<file path="config.mk">
export PLATFORM = asap7
export DESIGN_NAME = mips_debug_unit
export DESIGN_NICKNAME = d
export VERILOG_FILES = /design/src/rtl/mips_debug_unit.sv
export SDC_FILE = /design/constraint.sdc
export NUM_CORES = 1
export LEC_CHECK = 0
export BUFFER_PORTS_ARGS = -buffer_cell BUFx2_ASAP7_75t_R
export CORE_UTILIZATION = 48
export CORNER = TC
export DETAILED_ROUTE_END_ITERATION = 10
export HOLD_SLACK_MARGIN = 6.0
export PLACE_DENSITY = 0.66
export SKIP_CTS_REPAIR_TIMING = 1
export SLEW_MARGIN = 40
export SYNTH_ARGS = -nofsm -noshare
export SYNTH_HDL_FRONTEND = slang
export SYNTH_SLANG_ARGS = --single-unit
</file>
<file path="constraint.sdc">
# times in ps, capacitances in fF
create_clock -name i_clock -period 470 [get_ports i_clock]
set_input_delay 70.5 -clock i_clock [delete_from_list [all_inputs] [get_ports i_clock]]
set_output_delay 70.5 -clock i_clock [all_outputs]
set_load 1 [all_outputs]
</file>
<file path="src/rtl/mips_debug_unit.sv">
// Host debug controller for the MIPS pipeline.
// An on-board UART (8 data bits, even parity, 1 stop bit) carries host
// commands that load instruction memory word by word, start the core in
// continuous or single-step mode, and return the 32-bit PC to the host.
module mips_debug_unit #(
  parameter int DATA_WIDTH      = 32,
  parameter int DATA_WIDTH_UART = 8,
  parameter int CLKS_PER_BIT    = 64
) (
  input  logic                  i_clock,
  input  logic                  i_reset,
  input  logic                  i_finish,
  input  logic                  i_rx_data,
  input  logic                  i_parity,
  input  logic [DATA_WIDTH-1:0] i_pc,
  output logic                  o_parity,
  output logic                  o_tx_data,
  output logic                  o_tx_done,
  output logic [DATA_WIDTH-1:0] o_instruccion,
  output logic [DATA_WIDTH-1:0] o_address,
  output logic                  o_loading,
  output logic                  o_start,
  output logic                  o_step
);

  localparam int CNT_W = $clog2(CLKS_PER_BIT + 1);
  localparam int BIT_W = $clog2(DATA_WIDTH_UART);
  localparam int BYTES = DATA_WIDTH / DATA_WIDTH_UART;
  localparam int IDX_W = $clog2(BYTES);

  localparam logic [CNT_W-1:0] BIT_LAST  = CNT_W'(CLKS_PER_BIT - 1);
  localparam logic [CNT_W-1:0] HALF_LAST = CNT_W'(CLKS_PER_BIT / 2 - 1);
  localparam logic [BIT_W-1:0] DATA_LAST = BIT_W'(DATA_WIDTH_UART - 1);
  localparam logic [IDX_W-1:0] BYTE_LAST = IDX_W'(BYTES - 1);

  localparam logic [DATA_WIDTH_UART-1:0] CMD_LOAD      = DATA_WIDTH_UART'(8'hFF);
  localparam logic [DATA_WIDTH_UART-1:0] CMD_RUN       = DATA_WIDTH_UART'(8'h0F);
  localparam logic [DATA_WIDTH_UART-1:0] CMD_STEP_MODE = DATA_WIDTH_UART'(8'hFF);
  localparam logic [DATA_WIDTH_UART-1:0] CMD_STEP      = DATA_WIDTH_UART'(8'hAA);

  typedef enum logic [2:0] {
    ST_IDLE, ST_LOAD, ST_MODE, ST_RUN, ST_STEP_WAIT, ST_SEND_PC
  } state_t;

  typedef enum logic [2:0] {
    RX_IDLE, RX_START, RX_DATA, RX_PARITY, RX_STOP
  } rx_state_t;

  typedef enum logic [2:0] {
    TX_IDLE, TX_START, TX_DATA, TX_PARITY, TX_STOP
  } tx_state_t;

  // Host-side parity flag is accepted but has no functional effect.
  logic w_unused_parity;
  assign w_unused_parity = i_parity;

  // ---------------------------------------------------------------- RX
  logic [1:0]                 r_rx_sync;
  logic                       w_rx;
  rx_state_t                  r_rx_state, w_rx_next;
  logic [CNT_W-1:0]           r_rx_cnt;
  logic [BIT_W-1:0]           r_rx_bit;
  logic [DATA_WIDTH_UART-1:0] r_rx_shift;
  logic                       r_rx_par;
  logic                       r_rx_valid;
  logic                       r_parity;
  logic                       w_rx_tick;
  logic                       w_rx_par_err;

  // Two-flop synchronizer for the asynchronous host line; idles high.
  // NOTE: sequential state uses <= so every flop samples pre-edge values.
  always_ff @(posedge i_clock or negedge i_reset) begin
    if (!i_reset) r_rx_sync <= 2'b11;
    else          r_rx_sync <= {r_rx_sync[0], i_rx_data};
  end

  assign w_rx         = r_rx_sync[1];
  // Start bit is checked half a bit in; from then on every full bit lands mid-bit.
  assign w_rx_tick    = (r_rx_state == RX_START) ? (r_rx_cnt == HALF_LAST)
                                                 : (r_rx_cnt == BIT_LAST);
  assign w_rx_par_err = ^{r_rx_shift, r_rx_par};

  // RX next-state: frame walk, aborting on a start bit that does not hold.
  // NOTE: the default is assigned first so no path leaves it unassigned (no latch).
  always_comb begin
    w_rx_next = r_rx_state;
    case (r_rx_state)
      RX_IDLE:   if (!w_rx) w_rx_next = RX_START;
      RX_START:  if (w_rx_tick) w_rx_next = w_rx ? RX_IDLE : RX_DATA;
      RX_DATA:   if (w_rx_tick && r_rx_bit == DATA_LAST) w_rx_next = RX_PARITY;
      RX_PARITY: if (w_rx_tick) w_rx_next = RX_STOP;
      RX_STOP:   if (w_rx_tick) w_rx_next = RX_IDLE;
      default:   w_rx_next = RX_IDLE;
    endcase
  end

  // RX datapath: bit timing, LSB-first shift, parity and stop validation.
  always_ff @(posedge i_clock or negedge i_reset) begin
    if (!i_reset) begin
      r_rx_state <= RX_IDLE;
      r_rx_cnt   <= '0;
      r_rx_bit   <= '0;
      r_rx_shift <= '0;
      r_rx_par   <= 1'b0;
      r_rx_valid <= 1'b0;
      r_parity   <= 1'b0;
    end else begin
      r_rx_state <= w_rx_next;
      r_rx_valid <= 1'b0;
      if (r_rx_state == RX_IDLE || w_rx_tick) r_rx_cnt <= '0;
      else                                    r_rx_cnt <= r_rx_cnt + 1'b1;
      if (w_rx_tick) begin
        case (r_rx_state)
          RX_START:  r_rx_bit <= '0;
          RX_DATA: begin
            r_rx_shift <= {w_rx, r_rx_shift[DATA_WIDTH_UART-1:1]};
            r_rx_bit   <= r_rx_bit + 1'b1;
          end
          RX_PARITY: r_rx_par <= w_rx;
          RX_STOP: begin
            r_parity   <= w_rx_par_err;
            r_rx_valid <= w_rx & ~w_rx_par_err;
          end
          default: ;
        endcase
      end
    end
  end

  // ---------------------------------------------------------------- TX
  tx_state_t                  r_tx_state, w_tx_next;
  logic [CNT_W-1:0]           r_tx_cnt;
  logic [BIT_W-1:0]           r_tx_bit;
  logic [DATA_WIDTH_UART-1:0] r_tx_shift;
  logic                       r_tx_par;
  logic                       r_tx_line;
  logic                       r_tx_done;
  logic                       w_tx_tick;
  logic                       w_tx_start;
  logic [DATA_WIDTH_UART-1:0] w_tx_byte;

  assign w_tx_tick = (r_tx_cnt == BIT_LAST);

  // TX next-state: start, data, parity, stop, each one bit period long.
  always_comb begin
    w_tx_next = r_tx_state;
    case (r_tx_state)
      TX_IDLE:   if (w_tx_start) w_tx_next = TX_START;
      TX_START:  if (w_tx_tick) w_tx_next = TX_DATA;
      TX_DATA:   if (w_tx_tick && r_tx_bit == DATA_LAST) w_tx_next = TX_PARITY;
      TX_PARITY: if (w_tx_tick) w_tx_next = TX_STOP;
      TX_STOP:   if (w_tx_tick) w_tx_next = TX_IDLE;
      default:   w_tx_next = TX_IDLE;
    endcase
  end

  // TX datapath: registered line output, done pulse after the stop bit.
  always_ff @(posedge i_clock or negedge i_reset) begin
    if (!i_reset) begin
      r_tx_state <= TX_IDLE;
      r_tx_cnt   <= '0;
      r_tx_bit   <= '0;
      r_tx_shift <= '0;
      r_tx_par   <= 1'b0;
      r_tx_line  <= 1'b1;
      r_tx_done  <= 1'b0;
    end else begin
      r_tx_state <= w_tx_next;
      r_tx_done  <= 1'b0;
      if (r_tx_state == TX_IDLE) begin
        r_tx_cnt <= '0;
        r_tx_bit <= '0;
        if (w_tx_start) begin
          r_tx_shift <= w_tx_byte;
          r_tx_par   <= ^w_tx_byte;
          r_tx_line  <= 1'b0;
        end
      end else if (w_tx_tick) begin
        r_tx_cnt <= '0;
        case (r_tx_state)
          TX_START: r_tx_line <= r_tx_shift[0];
          TX_DATA: begin
            if (r_tx_bit == DATA_LAST) begin
              r_tx_line <= r_tx_par;
            end else begin
              r_tx_shift <= r_tx_shift >> 1;
              r_tx_line  <= r_tx_shift[1];
              r_tx_bit   <= r_tx_bit + 1'b1;
            end
          end
          TX_PARITY: r_tx_line <= 1'b1;
          TX_STOP:   r_tx_done <= 1'b1;
          default: ;
        endcase
      end else begin
        r_tx_cnt <= r_tx_cnt + 1'b1;
      end
    end
  end

  // ------------------------------------------------------ command FSM
  state_t                r_state, w_next_state;
  logic [IDX_W-1:0]      r_byte_cnt;
  logic [DATA_WIDTH-1:0] r_word;
  logic [DATA_WIDTH-1:0] r_addr;
  logic [DATA_WIDTH-1:0] r_addr_out;
  logic [DATA_WIDTH-1:0] r_instr;
  logic [DATA_WIDTH-1:0] r_pc_cap;
  logic [IDX_W-1:0]      r_tx_idx;
  logic                  r_tx_armed;
  logic                  r_loading;
  logic                  r_start;
  logic                  r_step;
  logic                  r_step_pending;
  logic [DATA_WIDTH-1:0] w_word_next;
  logic                  w_last_byte;
  logic                  w_step_fire;
  logic                  w_pc_done;

  // Little-endian assembly: each new byte enters at the top and shifts down.
  assign w_word_next = {r_rx_shift, r_word[DATA_WIDTH-1:DATA_WIDTH_UART]};
  assign w_last_byte = (r_byte_cnt == BYTE_LAST);
  assign w_step_fire = (r_state == ST_STEP_WAIT) && !r_step_pending && !i_finish &&
                       r_rx_valid && (r_rx_shift == CMD_STEP);
  assign w_pc_done   = (r_state == ST_SEND_PC) && r_tx_done && (r_tx_idx == BYTE_LAST);
  assign w_tx_start  = (r_state == ST_SEND_PC) && r_tx_armed && (r_tx_state == TX_IDLE);

  // Select the captured-PC byte for the frame being sent, lowest first.
  always_comb begin
    w_tx_byte = r_pc_cap[DATA_WIDTH_UART-1:0];
    for (int i = 0; i < BYTES; i++)
      if (r_tx_idx == IDX_W'(i)) w_tx_byte = r_pc_cap[i*DATA_WIDTH_UART +: DATA_WIDTH_UART];
  end

  // Command FSM next-state decode.
  always_comb begin
    w_next_state = r_state;
    case (r_state)
      ST_IDLE: if (r_rx_valid && r_rx_shift == CMD_LOAD) w_next_state = ST_LOAD;
      ST_LOAD: if (r_rx_valid && w_last_byte && w_word_next == '0) w_next_state = ST_MODE;
      ST_MODE: begin
        if (r_rx_valid) begin
          if (r_rx_shift == CMD_RUN)            w_next_state = ST_RUN;
          else if (r_rx_shift == CMD_STEP_MODE) w_next_state = ST_STEP_WAIT;
        end
      end
      ST_RUN:       if (i_finish) w_next_state = ST_SEND_PC;
      ST_STEP_WAIT: if (r_step_pending || i_finish) w_next_state = ST_SEND_PC;
      ST_SEND_PC:   if (w_pc_done) w_next_state = i_finish ? ST_IDLE : ST_STEP_WAIT;
      default:      w_next_state = ST_IDLE;
    endcase
  end

  // Command FSM state register and the datapath it steers.
  always_ff @(posedge i_clock or negedge i_reset) begin
    if (!i_reset) begin
      r_state        <= ST_IDLE;
      r_byte_cnt     <= '0;
      r_word         <= '0;
      r_addr         <= '0;
      r_addr_out     <= '0;
      r_instr        <= '0;
      r_pc_cap       <= '0;
      r_tx_idx       <= '0;
      r_tx_armed     <= 1'b0;
      r_loading      <= 1'b0;
      r_start        <= 1'b0;
      r_step         <= 1'b0;
      r_step_pending <= 1'b0;
    end else begin
      r_state   <= w_next_state;
      r_loading <= 1'b0;
      r_step    <= 1'b0;

      // PC is captured on entry to SEND_PC; the step pulse has already ended.
      if (w_next_state == ST_SEND_PC && r_state != ST_SEND_PC) begin
        r_pc_cap       <= i_pc;
        r_tx_idx       <= '0;
        r_tx_armed     <= 1'b1;
        r_step_pending <= 1'b0;
      end
      if (w_tx_start) r_tx_armed <= 1'b0;
      if (r_state == ST_SEND_PC && r_tx_done && !w_pc_done) begin
        r_tx_idx   <= r_tx_idx + 1'b1;
        r_tx_armed <= 1'b1;
      end

      case (r_state)
        ST_IDLE: begin
          if (r_rx_valid && r_rx_shift == CMD_LOAD) begin
            r_addr     <= '0;
            r_byte_cnt <= '0;
          end
        end
        ST_LOAD: begin
          if (r_rx_valid) begin
            r_word     <= w_word_next;
            r_byte_cnt <= r_byte_cnt + 1'b1;
            if (w_last_byte) begin
              r_instr    <= w_word_next;
              r_addr_out <= r_addr;
              r_addr     <= r_addr + DATA_WIDTH'(BYTES);
              r_loading  <= 1'b1;
            end
          end
        end
        ST_MODE:      if (w_next_state != ST_MODE) r_start <= 1'b1;
        ST_STEP_WAIT: begin
          if (w_step_fire) begin
            r_step         <= 1'b1;
            r_step_pending <= 1'b1;
          end
        end
        ST_SEND_PC:   if (w_pc_done && i_finish) r_start <= 1'b0;
        default: ;
      endcase
    end
  end

  assign o_parity      = r_parity;
  assign o_tx_data     = r_tx_line;
  assign o_tx_done     = r_tx_done;
  assign o_instruccion = r_instr;
  assign o_address     = r_addr_out;
  assign o_loading     = r_loading;
  assign o_start       = r_start;
  assign o_step        = r_step;

endmodule

</file>
* Yosys cells after proc, flatten, opt, wreduce, memory -nomap -nowiden
Index checks and enable logic that the tools add are counted.
** Word-level totals
- Register bits :: 222
- Memories kept :: 0
- Bits in read-only memories :: 0
- Output and inout port bits :: 70
- Bits of input ports :: 37
- Logic and storage cells :: 204
- Bits in writable memories :: 0
- Bits in latches :: 0
** Operators by class
- Shifts and indexed selects :: 0
- $mul :: 0
- Bitwise logic cells :: 2
- Add/subtract/negate cells :: 7
- Multiplexer cells :: 73
- Equal/unequal tests :: 44
- Div/mod/pow operators :: 0
- $lt $le $gt $ge :: 0
- Reduce and logical (&&, ||, !) cells :: 50
** Operators with widths (number)
- $mux W32 :: 3
- $mux W3 :: 23
- $mux W8 :: 8
- $pmux W32 S2 :: 1
- $add A32 B3 Y32 const B :: 1
- $logic_not A32 Y1 :: 1
- $pmux W3 S5 :: 2
- $ne A2 B2 Y1 const B :: 14
- $mux W1 :: 23
- $eq A3 B3 Y1 const B :: 7
- $mux W7 :: 3
- $eq A3 B2 Y1 const B :: 6
- $pmux W3 S6 :: 1
- $eq A8 B8 Y1 const B :: 2
- $logic_and A1 B1 Y1 :: 16
- $reduce_and A3 Y1 :: 5
- $add A7 B1 Y7 const B :: 2
- $eq A7 B6 Y1 const B :: 2
- $reduce_and A2 Y1 :: 6
- $reduce_bool A2 Y1 :: 6
- $mux W2 :: 5
- $reduce_and A5 Y1 :: 2
- $eq A3 B1 Y1 const B :: 3
- $logic_not A3 Y1 :: 3
- other kinds (22) :: 31

* Depth between registers and ports, before layout
Gate-level depths: netlist of run 1.
- Depth in word-level cells :: 10
- Depth in mapped cells :: 10
- Mapped depth without buffers :: 7

* Least setup slack after synthesis of run 1
No wires, ideal clock.
- Path type :: register to register
- From :: reg r_rx_shift[2]
- To :: reg r_addr[29]
- Period minus slack after synthesis :: 415.9 ps
- Data required time :: 451.3 ps
- Arrival :: 397.1 ps
- Slack :: 54.1 ps
- Setup time :: 18.7 ps
- Cell stages (with the launch flop) :: 9
- Buffers on the path :: 1
- Cells stage by stage :: DFFASRHQNx1 > BUFx2 > OR5x1 > OR5x1 > AO32x1 > OR4x1 > OR4x1 > XOR2x2 > AND2x2
** Between the ends
- Cells in the longest elaborated chain, start to end :: 4
** RTL lines
- from (decl) :: line 63 : logic [DATA_WIDTH_UART-1:0] r_rx_shift;
- from (signal assigned) :: line 116 : r_rx_shift <= {w_rx, r_rx_shift[DATA_WIDTH_UART-1:1]};
- $eq A8 B8 Y1 :: line 290 : if (r_rx_valid && r_rx_shift == CMD_LOAD) begin
- $logic_and A1 B1 Y1 :: line 290
- $ne A2 B2 Y1 (no source line)
- $reduce_and A4 Y1 (no source line)
- to (signal assigned) :: line 302 : r_addr <= r_addr + DATA_WIDTH'(BYTES);
- to (decl) :: line 205 : logic [DATA_WIDTH-1:0] r_addr;
Every way passes these cells.
A chain may end at the register's enable or synchronous reset.

* Final worst setup path of run 1
- From :: reg r_rx_valid
- To :: reg r_addr[13]
** Between the ends
- Cells in the longest elaborated chain, start to end :: 3
- Elaborated cells on any way between the ends :: 4
- Those cells by class :: 2 x eq/ne; 2 x reduce/logical
** RTL lines
- from (decl) :: line 65 : logic r_rx_valid;
- from (signal assigned) :: line 122 : r_rx_valid <= w_rx & ~w_rx_par_err;
- $logic_and A1 B1 Y1 :: line 290
- $ne A2 B2 Y1 (no source line)
- $reduce_and A4 Y1 (no source line) *
Every way passes the cells marked *; elsewhere a longest branch is shown, timed or not.

==> impl_metrics.csv, run 1 <==
group,metric,value,unit
outcome,status,"completed",
cts,cts.clk_slew.worst_paths,16,ps
final_layout,syn_to_final_growth,19.4,%
sta,fin_tns_setup,0,ps
drt,top_layer_used,"M5",
floorplan,initial_utilization,0.490,
critical_path,cp_max_fo,10,
drt,vias_per_cell,6.56,
sta,worst_pin_slew,209,ps
critical_path,crit_required,544,ps
drt,ant_nets,0,
drt,wire_per_inst,1.74,µm
synth,synth_warnings,1,
cts,cts-htree-levels,1,
power_and_ir_drop,powerDensity,4850,nW/µm²
critical_path,critical_path_class,"reg -> reg",
synth,syn_area,149,µm²
cts,numCtsBuffers,26,
placement,place_hpwl,1760,µm
critical_path,cp-startpoint,"r_rx_valid",
floorplan,dieArea,384,µm²
global_routing,grt.total_usage,0.0801,
critical_path,startpoint_type,"register",
cts,cts_sinks,210,
critical_path,r2r_slack,34,ps
cts,cts_tree,"built",
floorplan,num_io_pins,107,
synth,synth_common_cells,"DFFASRHQNx1, NAND2x1, OA21x2, INVx1, AND2x2",
drt,routed-wl-m4,197,µm
cts,clk_path_buf_depth,3,
flow_run,cap_violations,0,
placement,finalWeightedCongestion,0.534,
synth,synth_top_area_share,0.535,
critical_path,r2r_start,"r_rx_valid",
floorplan,fp.dieW,19.6,µm
synth,async_flop_share,1.00,
synth,post_synth.cell_area_avg,0.152,µm²
final_layout,nNetsFinal,1373,
critical_path,cp_slowest_cell,"DFFASRHQNx1",
critical_path,critical-path-max-stage-delay,73,ps
cts,cts-root-buf,"BUFx4",
critical_path,cp.arrival,510,ps
synth,synth_most_common_cell,"DFFASRHQNx1",
synth,synth_top_cells_by_area,"DFFASRHQNx1, NAND2x1, OA21x2",
critical_path,cp_cell_sequence,"OR5x1, OR5x1, AO32x1, BUFx3, OR4x1, OR3x1, NAND2x1, OA211x2",
floorplan,die-height,19.6,µm
power_and_ir_drop,ir_drop,0.00163,V
floorplan,core,303,µm²
sta,slew_viol_final,0,
sta,min_period,436,ps
power_and_ir_drop,finalPower,861,µW
drt,initialDrtViolationCount,242,
placement,port_buffers,103,
critical_path,crit_path_end_kind,"register",
sta,fin_skew,8.19,ps
drt,wirelength_m2,1030,µm
synth,yosysUniqueCellTypes,29,
drt,wl_m3,1240,µm
final_layout,num_antenna_cells,0,
sta,finalSetupViolCount,0,
synth,synth_seq_cells,210,
cts,clk_latency,98,ps
global_routing,grt_pass1_vias,8503,
synth,synth-main-ff-cell,"DFFASRHQNx1",
sta,rsz0062_at_grt,"no",
critical_path,cp_common_cell,"OR5x1",
sta,fin_crit_sh,0.928,
drt,first_pass_iters,4,
synth,yosys.area.top_type,"DFFASRHQNx1",
synth,syn_inst,978,
global_routing,grt_max_degree,93,
floorplan,num_rows,64,
drt,drt_wl_total,2580,µm
drt,drc_errors,0,
sta,fmax,2290,MHz
sta,slew_headroom,0.348,
global_routing,grt.overflow.total,0,
sta,hold_viol,0,
power_and_ir_drop,p_leak,0.149,µW
global_routing,grt_pass1_wl,4170,µm
synth,ys_seq_area_frac,0.535,
drt,routed-via-count,9695,
final_layout,drive_gt1_frac,0.344,
hold_path,hold_class,"in -> async",
## cell usage in the layout, fill, tap and decap left out, types with 5 or more instances in the layout
cell type,n
DFFASRHQNx1,210
TIEHIx1,210
BUFx2,156
NAND2x1,144
OA21x2,123
INVx1,111
AND2x2,55
AND3x1,37
AOI21x1,35
OR3x1,31
BUFx8,31
OAI21x1,21
XOR2x2,20
BUFx3,20
OR2x2,19
AO21x1,19
OR4x1,16
OA211x2,15
NOR2x1,14
AND4x1,13
XNOR2x2,13
AO32x1,7
OR5x1,5
## registers in the layout (all words and copies together) (netlist names), 7 cells and up
name and cells:
r_word 24, r_pc_cap 32, r_addr 30, o_instruccion 32
r_tx_shift 8, r_rx_shift 8, r_tx_cnt 7, o_address 30
r_rx_cnt 7
## per-layer routing
metal,track usage,vias to the layer above
M1,-,3703
M2,0.199,5443
M3,0.156,446
M4,0.0179,103
M5,0.0210,0
M6,0,0
M7,0,-
## logic make-up after synthesis
| kind of cell | count (synthesis) | synth area share |
|---|---|---|
| DFF | 210 | 0.535 |
| other | 2 | 0.000588 |
| and+or+nand+nor | 337 | 0.203 |
| buffers and inverters | 166 | 0.0597 |
| AOI/OAI and AO/OA | 230 | 0.166 |
| xor gates and xnor gates | 33 | 0.0356 |
## final cells by class
cell class | count | area (µm²)
fillers | 1622 | 126
flip-flops and latches | 210 | 79.6
multi-input cells | 600 | 60.2
repair buffers | 175 | 13.4
tie cells | 212 | 9.27
clock buffers | 41 | 6.50
inverters | 111 | 4.86
well taps | 128 | 3.73
clock inverters | 1 | 0.117
## through the flow
stage          instances  instance area (µm²)  setup WS, ps   util  hold WS, ps
2_1_floorplan       1188                  158          54.1      -         43.8
3_3_place_gp        1387                  167          47.4  0.552         46.8
3_5_place_dp        1387                  167          44.2  0.552         46.9
4_1_cts             1429                  174          37.6  0.574        -29.0
5_1_grt             1478                  178          23.0  0.586         6.08
6_report            1478                  178          33.9  0.586         12.8
## worst max-delay path: cells and delay by family (launching register included)
kind	cells	cell delay, ps
AO/OA/AOI/OAI	2	78
buffers and inverters	1	37
flip-flops	1	73
AND/OR/NAND/NOR	5	221
## power by group
part	total (µW)	internal [µW]	switching, µW
combinational	72.8	32.3	40.4
sequential	343	333	10.1
clock	445	262	184
total	861	627	234
## final timing paths
kind	endpoint	cells after the start
max	r_addr[13]	8
min	r_pc_cap[17]	3
max reg2reg	r_addr[13]	8
min reg2reg	r_rx_sync[1]	1
max in group asynchronous	o_address[3]	4
min in group i_clock	r_pc_cap[22]	3
Note: power is estimated with default switching activity, not from simulation.
==> run 2, diff against run 1 <==
- CORE_UTILIZATION: 48 -> 50
- HOLD_SLACK_MARGIN: 6.0 -> unset
- PLACE_DENSITY: 0.66 -> 0.68
- RECOVER_POWER: unset -> 25
==> impl_metrics.csv, run 2 (same netlist as run 1, synthesis figures left out) <==
group,metric,value,unit
drt,ant_nets,0,
cts,clk_latency,95,ps
drt,drt_wl_total,2570,µm
critical_path,cp.arrival,512,ps
drt,initialDrtViolationCount,291,
cts,clk_path_buf_depth,3,
sta,setup_ws,33.7,ps
global_routing,grt_pass1_vias,8732,
critical_path,r2r_slack,34,ps
global_routing,grt_max_degree,52,
critical_path,crit_path_end_kind,"register",
floorplan,core,292,µm²
final_layout,nNetsFinal,1367,
drt,routed-via-count,9739,
sta,worst_pin_slew,206,ps
power_and_ir_drop,powerDensity,4880,nW/µm²
placement,detailedPlace.worstSlack,38.8,ps
floorplan,fp.dieW,19.2,µm
hold_path,hold_class,"in -> reg",
global_routing,grt.overflow.total,0,
sta,rsz0062_at_grt,"no",
critical_path,crit_required,545,ps
cts,cts.clk_slew.worst_paths,15,ps
sta,slew_viol_final,0,
flow_run,cap_violations,0,
critical_path,cp_max_fo,9,
sta,min_period,436,ps
power_and_ir_drop,p_leak,0.149,µW
placement,place_hpwl,1810,µm
cts,cts_sinks,210,
placement,port_buffers,103,
global_routing,grt.total_usage,0.0839,
sta,fin_tns_setup,0,ps
sta,hold_viol,0,
outcome,status,"completed",
final_layout,drive_gt1_frac,0.341,
sta,fin_skew,7.27,ps
cts,cts-htree-levels,1,
drt,wire_per_inst,1.75,µm
sta,fin_crit_sh,0.928,
cts,numCtsBuffers,25,
final_layout,num_antenna_cells,0,
drt,first_pass_iters,4,
sta,finalSetupViolCount,0,
final_layout,final_cell_mix,"DFFASRHQNx1, TIEHIx1, BUFx2",
drt,drc_errors,0,
global_routing,grt_pass1_wl,4200,µm
final_layout,fillCellCount,1620,
sta,fmax,2290,MHz
floorplan,initial_utilization,0.509,
placement,finalWeightedCongestion,0.542,
sta,slew_headroom,0.358,
floorplan,dieArea,370,µm²
power_and_ir_drop,ir_drop,0.00211,V
final_layout,regArea,79.6,µm²
final_layout,multi_input_area,60.2,µm²
critical_path,startpoint_type,"register",
cts,cts_tree,"built",
cts,cts-root-buf,"BUFx4",
floorplan,num_io_pins,107,
drt,vias_per_cell,6.63,
floorplan,die-height,19.2,µm
critical_path,critical_path_class,"reg -> reg",
final_layout,syn_to_final_growth,19.3,%
floorplan,num_rows,63,
-- run 2: cell count changes in the layout (fill, tap and decap cells not counted), sizes merged --
cell / before / now
BUF: 216 / 211
INV: 112 / 111
-- run 2: final timing paths --
path                                   start            to  depth (start not counted)
worst max register to register    r_rx_valid    r_addr[13]                          8
worst min-delay path               i_rx_data  r_rx_sync[0]                          3
worst max-delay path              r_rx_valid    r_addr[13]                          8
min in group asynchronous            i_reset   r_rx_cnt[3]                          3
worst min register to register  r_rx_sync[0]  r_rx_sync[1]                          1
max in group asynchronous            i_reset  o_address[9]                          4
-- run 2: final cells by class --
| class | instances | share of cell area |
|---|---|---|
| flip-flops and latches | 210 | 0.449 |
| multi-input cells | 600 | 0.339 |
| inverters | 111 | 0.0274 |
| clock buffers | 41 | 0.0380 |
| tie cells | 212 | 0.0523 |
| repair buffers | 170 | 0.0736 |
| well taps | 126 | 0.0207 |
-- run 2: metal layers --
layer / wire (µm) / GRT usage / up-vias
M4: 210 / 0.0220 / 101
M5: 94 / 0.0186 / 0
M2: 1010 / 0.208 / 5489
M1: - / - / 3691
M6: 0 / 0 / 0
M7: 0 / 0 / -
M3: 1250 / 0.165 / 458
-- run 2: report_power, final --
group          internal (µW)  switching (µW)  total [µW]
registers                333            10.0         343
clock network            272             179         451
logic                   30.9            40.2        71.3
total                    636             230         865
-- run 2: metrics by stage --
step / power, µW / instance area (µm²) / instances / util / hold slack, ps
after CTS: 869 / 176 / 1434 / 0.601 / -26.8
final: 865 / 177 / 1470 / 0.607 / 11.6
after global routing: 894 / 177 / 1470 / 0.607 / 4.51
after floorplan: 397 / 158 / 1188 / - / 43.8
after detailed placement: 419 / 169 / 1393 / 0.578 / 47.8
after global placement: 416 / 168 / 1391 / 0.575 / 47.3
-- run 2: critical path: stages (launching register included) --
cell and delay (ps):
DFFASRHQNx1 72, OR5x1 65, OR5x1 53, AO32x1 53, BUFx3 38, OR4x1 53, OR3x1 39, NAND2x1 13
OA211x2 28
==> run 3, diff against run 2 <==
- REMOVE_ABC_BUFFERS: unset -> 1
==> impl_metrics.csv, run 3 (same netlist as run 1, synthesis figures left out) <==
group,metric,value,unit
outcome,status,"completed",
drt,first_pass_iters,3,
final_layout,final_cell_mix,"DFFASRHQNx1, TIEHIx1, BUFx2",
hold_path,hold_class,"in -> reg",
critical_path,startpoint_type,"register",
placement,port_buffers,103,
drt,wire_per_inst,1.70,µm
power_and_ir_drop,finalPower,812,µW
critical_path,crit_path_end_kind,"register",
sta,fin_crit_sh,0.942,
final_layout,nNetsFinal,1366,
drt,ant_nets,0,
floorplan,dieArea,370,µm²
sta,fin_tns_setup,0,ps
critical_path,cp.arrival,517,ps
power_and_ir_drop,p_leak,0.149,µW
sta,fin_skew,7.45,ps
placement,finalWeightedCongestion,0.532,
floorplan,fp.dieW,19.2,µm
floorplan,die-height,19.2,µm
sta,fmax,2260,MHz
power_and_ir_drop,ir_drop,0.00289,V
sta,finalSetupViolCount,0,
final_layout,stdcell_count,1469,
final_layout,fin_util,0.605,
global_routing,grt_pass1_vias,8951,
sta,hold_viol,0,
cts,cts-root-buf,"BUFx4",
cts,numCtsBuffers,25,
placement,dp.cells,1388,
global_routing,grt.total_usage,0.0834,
global_routing,grt_max_degree,105,
placement,place_hpwl,1710,µm
cts,cts-htree-levels,1,
cts,clk_path_buf_depth,3,
floorplan,num_rows,63,
floorplan,initial_utilization,0.509,
global_routing,grt.overflow.total,0,
placement,dpl_cell_area,168,µm²
drt,initialDrtViolationCount,227,
cts,cts_tree,"built",
cts,cts.clk_slew.worst_paths,15,ps
sta,min_period,443,ps
drt,routed-via-count,9449,
final_layout,drive_gt1_frac,0.340,
sta,slew_viol_final,0,
power_and_ir_drop,powerDensity,4600,nW/µm²
drt,drc_errors,0,
final_layout,final_area,177,µm²
global_routing,grt_pass1_wl,4190,µm
cts,clk_latency,96,ps
final_layout,num_antenna_cells,0,
sta,slew_headroom,0.295,
critical_path,crit_required,544,ps
floorplan,core,292,µm²
flow_run,cap_violations,0,
drt,vias_per_cell,6.43,
drt,drt_wl_total,2500,µm
critical_path,cp_max_fo,15,
critical_path,critical_path_class,"reg -> reg",
final_layout,syn_to_final_growth,18.7,%
cts,cts_sinks,210,
sta,worst_pin_slew,226,ps
sta,rsz0062_at_grt,"no",
floorplan,num_io_pins,107,
[run 3: changes by cell type in the layout (fill, tap and decap cells not counted), sizes merged]
cell  before  now
BUF      211  210
[run 3: cell type report]
type | instances | area (µm²)
Fill cell | 1601 | 115
Sequential cell | 210 | 79.6
Multi-Input combinational cell | 600 | 60.2
Timing Repair Buffer | 169 | 13.3
Tie cell | 212 | 9.27
Clock buffer | 41 | 5.76
Inverter | 111 | 4.86
Tap cell | 126 | 3.67
[run 3: routing by layer]
layer | wire length (µm) | GRT usage | share of wire
M5 | 76 | 0.0182 | 0.030
M7 | 0 | 0 | 0
M4 | 228 | 0.0255 | 0.091
M6 | 0 | 0 | 0
M2 | 999 | 0.203 | 0.40
M3 | 1200 | 0.165 | 0.48
[run 3: worst max-delay path, stage by stage, from the launching register on]
cell and delay [ps]:
DFFASRHQNx1 60, OR5x1 62, OR5x1 54, AO32x1 69, OR4x1 68, OR4x1 49
XOR2x2 36, AND2x2 19
[run 3: final timing paths]
check,startpoint,end,slack [ps],cells after the start
worst min register to register,r_rx_sync[0],r_rx_sync[1],47,1
min in group asynchronous,i_reset,o_instruccion[10],11,4
worst min-delay path,i_rx_data,r_rx_sync[0],9,3
worst max-delay path,r_rx_valid,r_addr[29],27,7
worst max register to register,r_rx_valid,r_addr[29],27,7
max in group asynchronous,i_reset,r_step_pending,125,7
[run 3: stage by stage]
| step | setup slack (ps) | hold WS (ps) |
|---|---|---|
| 2_1_floorplan | -278 | 43.8 |
| 3_3_place_gp | 36.6 | 47.1 |
| 3_5_place_dp | 34.1 | 47.4 |
| 4_1_cts | 27.5 | -28.8 |
| 5_1_grt | 16.4 | 2.61 |
| 6_report | 27.1 | 9.40 |
[run 3: power breakdown]
group          internal [µW]  leakage, µW  switching, µW  total (µW)
registers                333       0.0320           10.0         343
logic                   30.9        0.109           39.5        70.5
clock network            224      0.00745            175         399
